[src/rtl/ws2812b_decoder.sv]
// WS2812B serial line decoder: captures one 96-bit frame (4 LEDs x GRB) per RET.
// Define WS2812B_FORWARD_EN to add the daisy-chain forwarding output dout.
module ws2812b_decoder #(
    parameter int BIT_THRESH = 60,
    parameter int MIN_HIGH   = 20,
    parameter int MAX_HIGH   = 100,
    parameter int RET_CYCLES = 5000
) (
    input  logic        clk,
    input  logic        reset,
    input  logic        din,
    output logic [95:0] frame,
    output logic        frame_valid,
    output logic        err,
`ifdef WS2812B_FORWARD_EN
    output logic        dout,
`endif
    output logic        busy
);

    localparam int HW = $clog2(MAX_HIGH + 2);
    localparam int LW = $clog2(RET_CYCLES + 1);

    localparam logic [HW-1:0] HI_THR = HW'(BIT_THRESH);
    localparam logic [HW-1:0] HI_MIN = HW'(MIN_HIGH);
    localparam logic [HW-1:0] HI_MAX = HW'(MAX_HIGH);
    localparam logic [LW-1:0] LO_RET = LW'(RET_CYCLES);
    localparam logic [6:0]    BITS   = 7'd96;

    typedef enum logic [1:0] {
        SYNC,
        IDLE,
        MEAS_HIGH,
        MEAS_LOW
    } state_t;

    state_t        r_state;
    logic          r_sync1;
    logic          r_sync2;
    logic [HW-1:0] r_hi_cnt;
    logic [LW-1:0] r_lo_cnt;
    logic [6:0]    r_bit_cnt;
    logic [95:0]   r_shreg;
    logic [95:0]   r_frame;
    logic          r_valid;
    logic          r_err;
    logic          r_busy;

    logic          w_ds;
    logic          w_bit;
    logic          w_short;
    logic [LW-1:0] w_lo_next;

    assign w_ds      = r_sync2;
    assign w_bit     = (r_hi_cnt >= HI_THR);
    assign w_short   = (r_hi_cnt < HI_MIN);
    assign w_lo_next = (r_lo_cnt == LO_RET) ? r_lo_cnt
                                            : r_lo_cnt + 1'b1;

    assign frame       = r_frame;
    assign frame_valid = r_valid;
    assign err         = r_err;
    assign busy        = r_busy;

`ifdef WS2812B_FORWARD_EN
    logic r_fwd;
    // Pass the line on only once this LED chain segment is full.
    assign dout = r_fwd & w_ds;
`endif

    always_ff @(posedge clk) begin
        if (reset) begin
            r_sync1   <= 1'b0;
            r_sync2   <= 1'b0;
            r_state   <= SYNC;
            r_hi_cnt  <= '0;
            r_lo_cnt  <= '0;
            r_bit_cnt <= '0;
            r_shreg   <= '0;
            r_frame   <= '0;
            r_valid   <= 1'b0;
            r_err     <= 1'b0;
            r_busy    <= 1'b0;
`ifdef WS2812B_FORWARD_EN
            r_fwd     <= 1'b0;
`endif
        end else begin
            r_sync1 <= din;
            r_sync2 <= r_sync1;
            r_valid <= 1'b0;
            unique case (r_state)
                SYNC: begin
                    if (w_ds) begin
                        r_lo_cnt <= '0;
                    end else begin
                        r_lo_cnt <= w_lo_next;
                        if (w_lo_next == LO_RET)
                            r_state <= IDLE;
                    end
                end
                IDLE: begin
                    if (w_ds) begin
                        r_state   <= MEAS_HIGH;
                        r_hi_cnt  <= HW'(1);
                        r_bit_cnt <= '0;
                        r_shreg   <= '0;
                        r_err     <= 1'b0;
                        r_busy    <= 1'b1;
`ifdef WS2812B_FORWARD_EN
                        r_fwd     <= 1'b0;
`endif
                    end
                end
                MEAS_HIGH: begin
                    if (w_ds) begin
                        // Overlong pulse: line is not a WS2812B stream, resync.
                        if (r_hi_cnt == HI_MAX) begin
                            r_err    <= 1'b1;
                            r_state  <= SYNC;
                            r_lo_cnt <= '0;
                            r_busy   <= 1'b0;
`ifdef WS2812B_FORWARD_EN
                            r_fwd    <= 1'b0;
`endif
                        end else begin
                            r_hi_cnt <= r_hi_cnt + 1'b1;
                        end
                    end else begin
                        if (w_short)
                            r_err <= 1'b1;
                        if (r_bit_cnt != BITS) begin
                            r_shreg   <= {r_shreg[94:0], w_bit};
                            r_bit_cnt <= r_bit_cnt + 7'd1;
                        end
`ifdef WS2812B_FORWARD_EN
                        if (r_bit_cnt == BITS - 7'd1)
                            r_fwd <= 1'b1;
`endif
                        r_state  <= MEAS_LOW;
                        r_lo_cnt <= LW'(1);
                    end
                end
                MEAS_LOW: begin
                    if (w_ds) begin
                        r_state  <= MEAS_HIGH;
                        r_hi_cnt <= HW'(1);
                    end else begin
                        r_lo_cnt <= w_lo_next;
                        if (w_lo_next == LO_RET) begin
                            r_state <= IDLE;
                            r_busy  <= 1'b0;
`ifdef WS2812B_FORWARD_EN
                            r_fwd   <= 1'b0;
`endif
                            if (r_bit_cnt == BITS) begin
                                if (!r_err) begin
                                    r_frame <= r_shreg;
                                    r_valid <= 1'b1;
                                end
                            end else begin
                                r_err <= 1'b1;
                            end
                        end
                    end
                end
            endcase
        end
    end

endmodule

[config.mk]
export PLATFORM = asap7
export DESIGN_NAME = ws2812b_decoder
export DESIGN_NICKNAME = d
export VERILOG_FILES = /design/src/rtl/ws2812b_decoder.sv
export SDC_FILE = /design/constraint.sdc
export NUM_CORES = 1
export LEC_CHECK = 0
export BUFFER_PORTS_ARGS = -buffer_cell BUFx2_ASAP7_75t_R
export CAP_MARGIN = 20
export CORE_MARGIN = 3
export CORE_UTILIZATION = 50
export CORNER = WC
export CTS_CLUSTER_SIZE = 30
export DETAILED_ROUTE_END_ITERATION = 6
export PLACE_DENSITY = 0.76
export SYNTH_ARGS = -nofsm -noshare
export SYNTH_HDL_FRONTEND = slang
export SYNTH_SLANG_ARGS = --single-unit
[constraint.sdc]
# times in ps, capacitances in fF
create_clock -name clk -period 700 [get_ports clk]
set_input_delay 105 -clock clk [delete_from_list [all_inputs] [get_ports clk]]
set_output_delay 105 -clock clk [all_outputs]
set_load 3 [all_outputs]
* Word level (Yosys, flattened, before mapping) *
Index checks and enable logic that the tools add are counted.

operators by class
  add/sub/neg operators = 3
  order comparisons = 2
  equality and inequality tests = 21
  muxes and demuxes = 40
  bitwise logic cells = 5
  reduce and logical (&&, ||, !) cells = 14

operators with widths
  cell                   number
  $mux 96                3
  $pmux 96 s2            1
  $mux 13                5
  $mux 7                 6
  $pmux 13 s3            1
  $pmux 7 s2             2
  $eq 13x13->1 const B   2
  $ne 2x2->1 const B     10
  $add 7x1->7 const B    2
  $eq 7x7->1 const B     2
  $add 13x1->13 const B  1
  $mux 1                 13
  $mux 2                 6
  $pmux 2 s4             1
  $reduce_and 4->1       2
  $ge 7x6->1 const B     1
  $lt 7x5->1 const B     1
  $ne 7x7->1 const B     1
  $reduce_and 7->1       1
  $ne 3x3->1 const B     2
  $pmux 1 s3             2
  $reduce_and 3->1       2
  $reduce_and 6->1       1
  $reduce_bool 3->1      2
  9 further kinds        15

word-level totals
  bits in registers = 226
  input port bits = 3
  output and inout port bits = 99

* Longest topological paths before layout *
Gate-level depths: netlist of run 1.

  depth in word-level cells = 6
  gate-level depth with buffers = 11

* Worst setup path before layout of run 1 *
OpenSTA, ideal clock, no wires.

  path type = flip-flop to flip-flop
  start = reg r_lo_cnt[1]
  end = reg r_frame[51] (netlist: frame[51])
  library setup time = 29.8 ps
  arrival time = 553.0 ps
  required time = 670.2 ps
  setup slack = 117.1 ps
  cell stages (with the launch flop) = 12
  buffers on the path = 5
  clock period less this slack = 582.9 ps
  cell sequence = DFFHQNx1 -> BUFx6f -> OR5x1 -> BUFx3 -> OR4x1 -> NOR3x1 -> OAI21x1 -> OR4x1 -> BUFx6f -> BUFx12f -> BUFx12f -> AOI221x1

between the ends
  cells in the longest elaborated chain, start to end = 4
  elaborated cells on any way between the ends = 5
  classes of those cells = add/sub (1); eq/ne (2); mux (1); reduce/logical (1)

ends and longest elaborated chain
  what                                                  RTL line  RTL
  from (decl)                                           41        logic [LW-1:0] r_lo_cnt;
  from (signal assigned)                                96        r_lo_cnt <= w_lo_next;
  from (signal assigned)                                148       r_lo_cnt <= w_lo_next;
  $add 13x1->13 / $eq 13x13->1 (equally long branches)  58, 57
  $mux 13 *                                             57        assign w_lo_next = (r_lo_cnt == LO_RET) ? r_lo_cnt
  $eq 13x13->1 *                                        149       if (w_lo_next == LO_RET) begin
  $reduce_and 5->1 (no source line) *                   -
  to (signal assigned)                                  157       r_frame <= r_shreg;
  to (decl)                                             44        logic [95:0] r_frame;

Every way passes the cells marked *; elsewhere a longest branch is shown, timed or not.
A chain may end at the register's enable or synchronous reset.

* Final worst setup path of run 1 *
  start = reg r_lo_cnt[2]
  end = reg r_frame[84] (netlist: frame[84])

The elaborated chain is that of the path after synthesis.

==> results of run 1 <==
-- per-stage QoR --
stage	setup WS (ps)	area, um2
CTS	69.03	165.0
global route	27.75	165.0
finish	42.86	165.0
detailed placement	78.93	157.7
global placement	82.30	157.7
floorplan	117.1	153.6
-- final timing paths --
kind | endpoint | depth (start not counted) | start | slack, ps
worst min register to register | r_sync2$_SDFF_PP0_ | 1 | r_sync1$_SDFF_PP0_ | 72
worst min-delay path | r_sync1$_SDFF_PP0_ | 3 | din | 18
worst max register to register | frame[84]$_SDFFE_PP0P_ | 7 | r_lo_cnt[2]$_SDFFE_PP0P_ | 43
worst max-delay path | frame[84]$_SDFFE_PP0P_ | 7 | r_lo_cnt[2]$_SDFFE_PP0P_ | 43
-- synthesized netlist by cell type (all sizes together) --
library cell / number
OA21: 105
AOI211: 2
BUF: 108
INV: 130
AOI21: 17
AND2: 107
OR4: 36
OAI21: 11
AO21: 18
NAND3: 2
AOI221: 96
AO32: 1
AND4: 4
AO221: 4
NOR2: 112
DFFHQN: 226
OR3: 91
XOR2: 1
OR2: 5
AND3: 8
AND5: 1
NOR3: 2
OA211: 4
OR5: 7
XNOR2: 3
OAI22: 2
NAND2: 17
-- cells in the final DEF (no fill, tap or decap), types with 3 or more instances in the layout --
master | Yosys | routed
AND3x1 | 8 | 8
AOI221x1 | 96 | 96
AOI21x1 | 17 | 17
OR5x1 | 7 | 7
OR2x2 | 5 | 5
OR3x1 | 91 | 91
BUFx4 | 0 | 3
AO221x1 | 4 | 4
BUFx4f | 0 | 7
NAND2x1 | 17 | 17
BUFx2 | 92 | 115
DFFHQNx1 | 226 | 225
OA211x2 | 4 | 4
AND2x2 | 107 | 107
INVx1 | 130 | 130
NOR2x1 | 111 | 111
AO21x1 | 18 | 18
AND4x1 | 4 | 4
BUFx5 | 0 | 6
BUFx10 | 0 | 3
BUFx6f | 3 | 5
XNOR2x2 | 3 | 3
OR4x1 | 36 | 36
BUFx8 | 0 | 26
OAI21x1 | 11 | 11
OA21x2 | 105 | 105
-- worst max-delay path, cell delays in order, from the launching register on --
cell and delay, ps:
DFFHQNx1 108, OR5x1 120, OR4x1 95, AND3x1 47
OAI21x1 43, OR4x1 42, BUFx5 72, AOI221x1 63
-- kinds of logic (layout without fill, tap and decap cells) --
logic type / after synthesis / in the layout / share of synthesized area [%]
buf+inv: 238 / 297 / 9.547
simple gates: 392 / 392 / 23.08
xor+xnor: 4 / 4 / 0.4176
compound gates: 260 / 260 / 24.06
flops: 226 / 226 / 42.90
-- layer usage --
metal	part of all wire (%)	vias to the layer above	wire length (um)	global-route usage [%]
M1	-	3897	-	-
M2	43	5261	1183	14.47
M3	48	434	1317	11.29
M4	6.7	95	185	1.212
M5	3.0	0	84	1.181
M6	0	0	0	0
M7	0	-	0	0
-- layout make-up --
cell class                 instances  area share (%)
timing repair buffer             119           5.699
clock inverter                     1         0.04418
clock buffer                      47           4.321
sequential                       226           39.95
tap                              128           2.262
multi-input combinational        656           44.28
inverter                         130           3.446
-- repair_timing --
action / CTS / global route
setup buffers: 0 / 0
hold endpoints to repair: 1 / 0
hold buffers: 1 / 0
setup endpoints to repair: 0 / 0
-- power groups by stage --
| stage | registers [mW] | logic [mW] | clock network, mW |
|---|---|---|---|
| floorplan | 0.313 | 0.0122 | 0 |
| global placement | 0.313 | 0.0120 | 0 |
| detailed placement | 0.313 | 0.0120 | 0 |
| CTS | 0.303 | 0.0121 | 0.254 |
| global route | 0.303 | 0.0126 | 0.265 |
| finish | 0.303 | 0.0120 | 0.252 |
-- registers in the layout (all words and copies together), names as in the netlist --
name / cells
r_sync1: 1
err: 1
r_sync2: 1
busy: 1
r_lo_cnt: 13
r_bit_cnt: 7
frame_valid: 1
r_state: 2
r_shreg: 96
r_hi_cnt: 7
frame: 96
==> impl_metrics.json, run 1 <==
{
  "status": "finished clean",
  "synth_cell_type_count": 31,
  "fillCellCount": 1499,
  "clockRootBuffer": "BUFx4",
  "io_buffers": 101,
  "path_class": "reg2reg",
  "ys_ff_latch": 226,
  "initial_utilization_pct": 50.81,
  "drc": 0,
  "synthTopCellsByArea": "DFFHQNx1 (43%), AOI221x1 (13%), OA21x2 (7.0%)",
  "critPathMaxFanout": 52,
  "clkSinkCount": 226,
  "timing.final.crit_share_pct": 93.88,
  "slew_headroom_pct": 28.57,
  "cts_tree": "done",
  "place.gp.congestion": 0.5283,
  "fin_tns_setup_ps": 0,
  "io_pins": 102,
  "intPower_uw": 452.5,
  "ant_nets": 0,
  "core_area_um2": 302.3,
  "clock_latency_ps": 146,
  "clockBufferDepth": 3,
  "grt_pass1_vias": 8918,
  "grt_first_pass_wirelength_um": 4478,
  "slew_violations": 0,
  "cp.arrival_ps": 784,
  "finalNonFillerCells": 1307,
  "worst_slew_pin_slew_ps": 228.6,
  "cp-start-kind": "flop",
  "switching_share_pct": 19.78,
  "antenna_cells": 0,
  "grt_setup_unrepaired": "no",
  "yosysTopAreaCell": "DFFHQNx1",
  "die_w_um": 23.53,
  "ir_drop_mv": 1.261,
  "grt_max_degree": 101,
  "hold_path_class": "in2reg",
  "multi_input_area_um2": 73.06,
  "layout.nets": 1164,
  "synth-seq-area-share_pct": 42.90,
  "clkTransAtPathRegs_ps": 23,
  "end_kind": "flop",
  "wirelength_um": 2770,
  "final-seq-area_um2": 65.92,
  "viasPerCell": 7.412,
  "synth_warnings": 1,
  "power.total_uw": 566.9,
  "grt_use_total_pct": 5.825,
  "finalHoldWorstSlack_ps": 18.16,
  "htree_levels": 1,
  "pwr-share-seq_pct": 53.4,
  "dieHeight_um": 23.53,
  "fin_util_pct": 54.58,
  "combPwrFrac_pct": 2.1,
  "fin_skew_ps": 13.64,
  "netlist_area_um2": 153.6,
  "syn-num-nets": 1123,
  "drive_gt1_share_pct": 33.42,
  "cellLeakagePower_nw": 2299,
  "switchingPower_uw": 112.1,
  "wire_per_inst_um": 2.119,
  "netlist.area_leader.share_pct": 42.90,
  "vias": 9687,
  "min_period_ps": 657.1,
  "cts_buffers": 28,
  "grt_overflow": 0,
  "maxCapViolations": 0,
  "fmax_mhz": 1522,
  "p_per_area_nw_per_um2": 3436,
  "p_clk_share_pct": 44.5,
  "first_pass_iters": 4,
  "avgSynthCellArea_um2": 0.1372,
  "dieArea_um2": 553.6,
  "drtIter0Drc": 248,
  "synthCells": 1120,
  "area_growth_pct": 7.403,
  "cp.required_ps": 827,
  "rows": 64,
  "hold_violations": 0,
  "dp_hpwl_um": 1798,
  "dp.cells": 1258,
  "cts_resized": 0,
  "setup_viol": 0
}
Power figures use the tool's default switching activity.
==> run 2, diff against run 1 <==
--- a/config.mk
+++ b/config.mk
@@ -7,6 +7,7 @@
 export LEC_CHECK = 0
 export BUFFER_PORTS_ARGS = -buffer_cell BUFx2_ASAP7_75t_R
 export CAP_MARGIN = 20
+export CORE_ASPECT_RATIO = 1.5
 export CORE_MARGIN = 3
 export CORE_UTILIZATION = 50
 export CORNER = WC
==> run 2 against run 1 <==
Final cell count increased by 1.8%. Design area about the same. Register-to-register slack about the same. Non-clock buffer count increased by 1. Sequential power about the same. Clock skew increased by 0.26 ps. Wire length increased by 1.0%. Global-route usage about the same. Worst hold slack improved by 0.38 ps. Clock power decreased by 7%. Flip-flop and latch count unchanged.
==> impl_metrics.json, run 2 (synthesis gave the netlist of run 1 again) <==
{
  "worst_slew_pin_slew_ps": 283.0,
  "clockBufferDepth": 3,
  "m4_length_um": 218,
  "grt_first_pass_wirelength_um": 4496,
  "timing.final.crit_share_pct": 94.08,
  "viasPerCell": 7.202,
  "ant_nets": 0,
  "critPathMaxFanout": 67,
  "slew_headroom_pct": 11.58,
  "rows": 78,
  "min_period_ps": 658.5,
  "fin_ws_ps": 41.46,
  "r2r_cells": 7,
  "fin_tns_setup_ps": 0,
  "postCtsSetupBuffers": 0,
  "m3_length_um": 1384,
  "cellLeakagePower_nw": 2277,
  "hold_path_class": "in2reg",
  "dp_hpwl_um": 1834,
  "drtIter0Drc": 229,
  "end_kind": "flop",
  "drive_gt1_share_pct": 33.28,
  "dpl_cell_area_um2": 158.4,
  "htree_levels": 1,
  "clkSinkCount": 226,
  "clock_latency_ps": 145,
  "layout_common_cells": "DFFHQNx1 (225), INVx1 (130), BUFx2 (115), NOR2x1 (111), AND2x2 (107)",
  "path_class": "reg2reg",
  "wirelength_um": 2798,
  "cts_tree": "done",
  "fin_util_pct": 54.95,
  "hold_path_depth": 3,
  "first_pass_iters": 4,
  "initial_utilization_pct": 51.17,
  "cp.required_ps": 822,
  "pre_cts_ws_ps": 69.49,
  "place.gp.congestion": 0.5398,
  "grt_setup_unrepaired": "no",
  "highest_layer": "M5",
  "wire_per_inst_um": 2.102,
  "ir_drop_mv": 1.661,
  "grt_use_total_pct": 5.863,
  "clockRootBuffer": "BUFx4",
  "mostFrequentLayoutCell": "DFFHQNx1",
  "setup_viol": 0,
  "grt_overflow": 0,
  "p_per_area_nw_per_um2": 3326,
  "m2Wirelength_um": 1131,
  "fmax_mhz": 1519,
  "cp-start-kind": "flop",
  "drc": 0,
  "vias": 9586,
  "slew_violations": 0,
  "design_area_um2": 165.0,
  "maxCapViolations": 0,
  "cts_buffers": 26,
  "area_growth_pct": 7.384,
  "layout.nets": 1163,
  "hold_violations": 0,
  "die_w_um": 20.31,
  "clkTransAtPathRegs_ps": 23,
  "dieHeight_um": 27.47,
  "grt_max_degree": 84,
  "cts_resized": 0,
  "core_area_um2": 300.2,
  "cp.arrival_ps": 781,
  "io_buffers": 101,
  "grt_pass1_vias": 8808,
  "status": "finished clean",
  "dieArea_um2": 557.9,
  "antenna_cells": 0,
  "io_pins": 102,
  "fin_skew_ps": 13.90
}
==> run 2: through the flow <==
step,instances,hold WS (ps),power (mW)
after floorplan,1120,71.70,0.3251
after global placement,1287,72.24,0.3250
after detailed placement,1287,72.28,0.3251
after CTS,1331,10.26,0.5526
after global routing,1331,5.938,0.5626
final,1331,18.53,0.5488
==> run 2: final timing paths <==
path | from | slack, ps | endpoint
setup / recovery | r_lo_cnt[2]$_SDFFE_PP0P_ | 41 | frame[17]$_SDFFE_PP0P_
hold / removal | din | 19 | r_sync1$_SDFF_PP0_
hold reg to reg | r_sync1$_SDFF_PP0_ | 72 | r_sync2$_SDFF_PP0_
setup reg to reg | r_lo_cnt[2]$_SDFFE_PP0P_ | 41 | frame[17]$_SDFFE_PP0P_
==> run 2: what timing repair did <==
action / in CTS / in global routing
endpoints found under the hold margin: 1 / 0
endpoints found under the setup margin: 0 / 0
hold buffers: 1 / 0
==> run 2: critical path, cell delays in order, from the launching register on <==
cell      delay, ps
DFFHQNx1        107
OR5x1           120
OR4x1            96
AND3x1           48
OAI21x1          42
OR4x1            45
BUFx6f           72
AOI221x1         64
==> run 2: area by class of cell <==
class	instances	area, um2
fillers	1555	135.3
multi-input cells	656	73.08
flip-flops and latches	226	65.92
repair buffers	120	9.287
clock buffers	43	6.459
inverters	130	5.686
well taps	156	4.549
==> run 2: per-layer routing <==
layer	global-route usage, %	vias up
M6	0	0
M4	1.843	81
M2	13.38	5250
M3	11.96	363
M5	1.162	0
M7	0	-
M1	-	3892
==> run 2: report_power, final <==
part	total, mW	internal (mW)	leakage [nW]	switching (mW)
Sequential	0.303	0.302	567	0.000454
Clock	0.234	0.133	118	0.101
Combinational	0.0120	0.00200	1590	0.00837
Total	0.549	0.437	2280	0.110
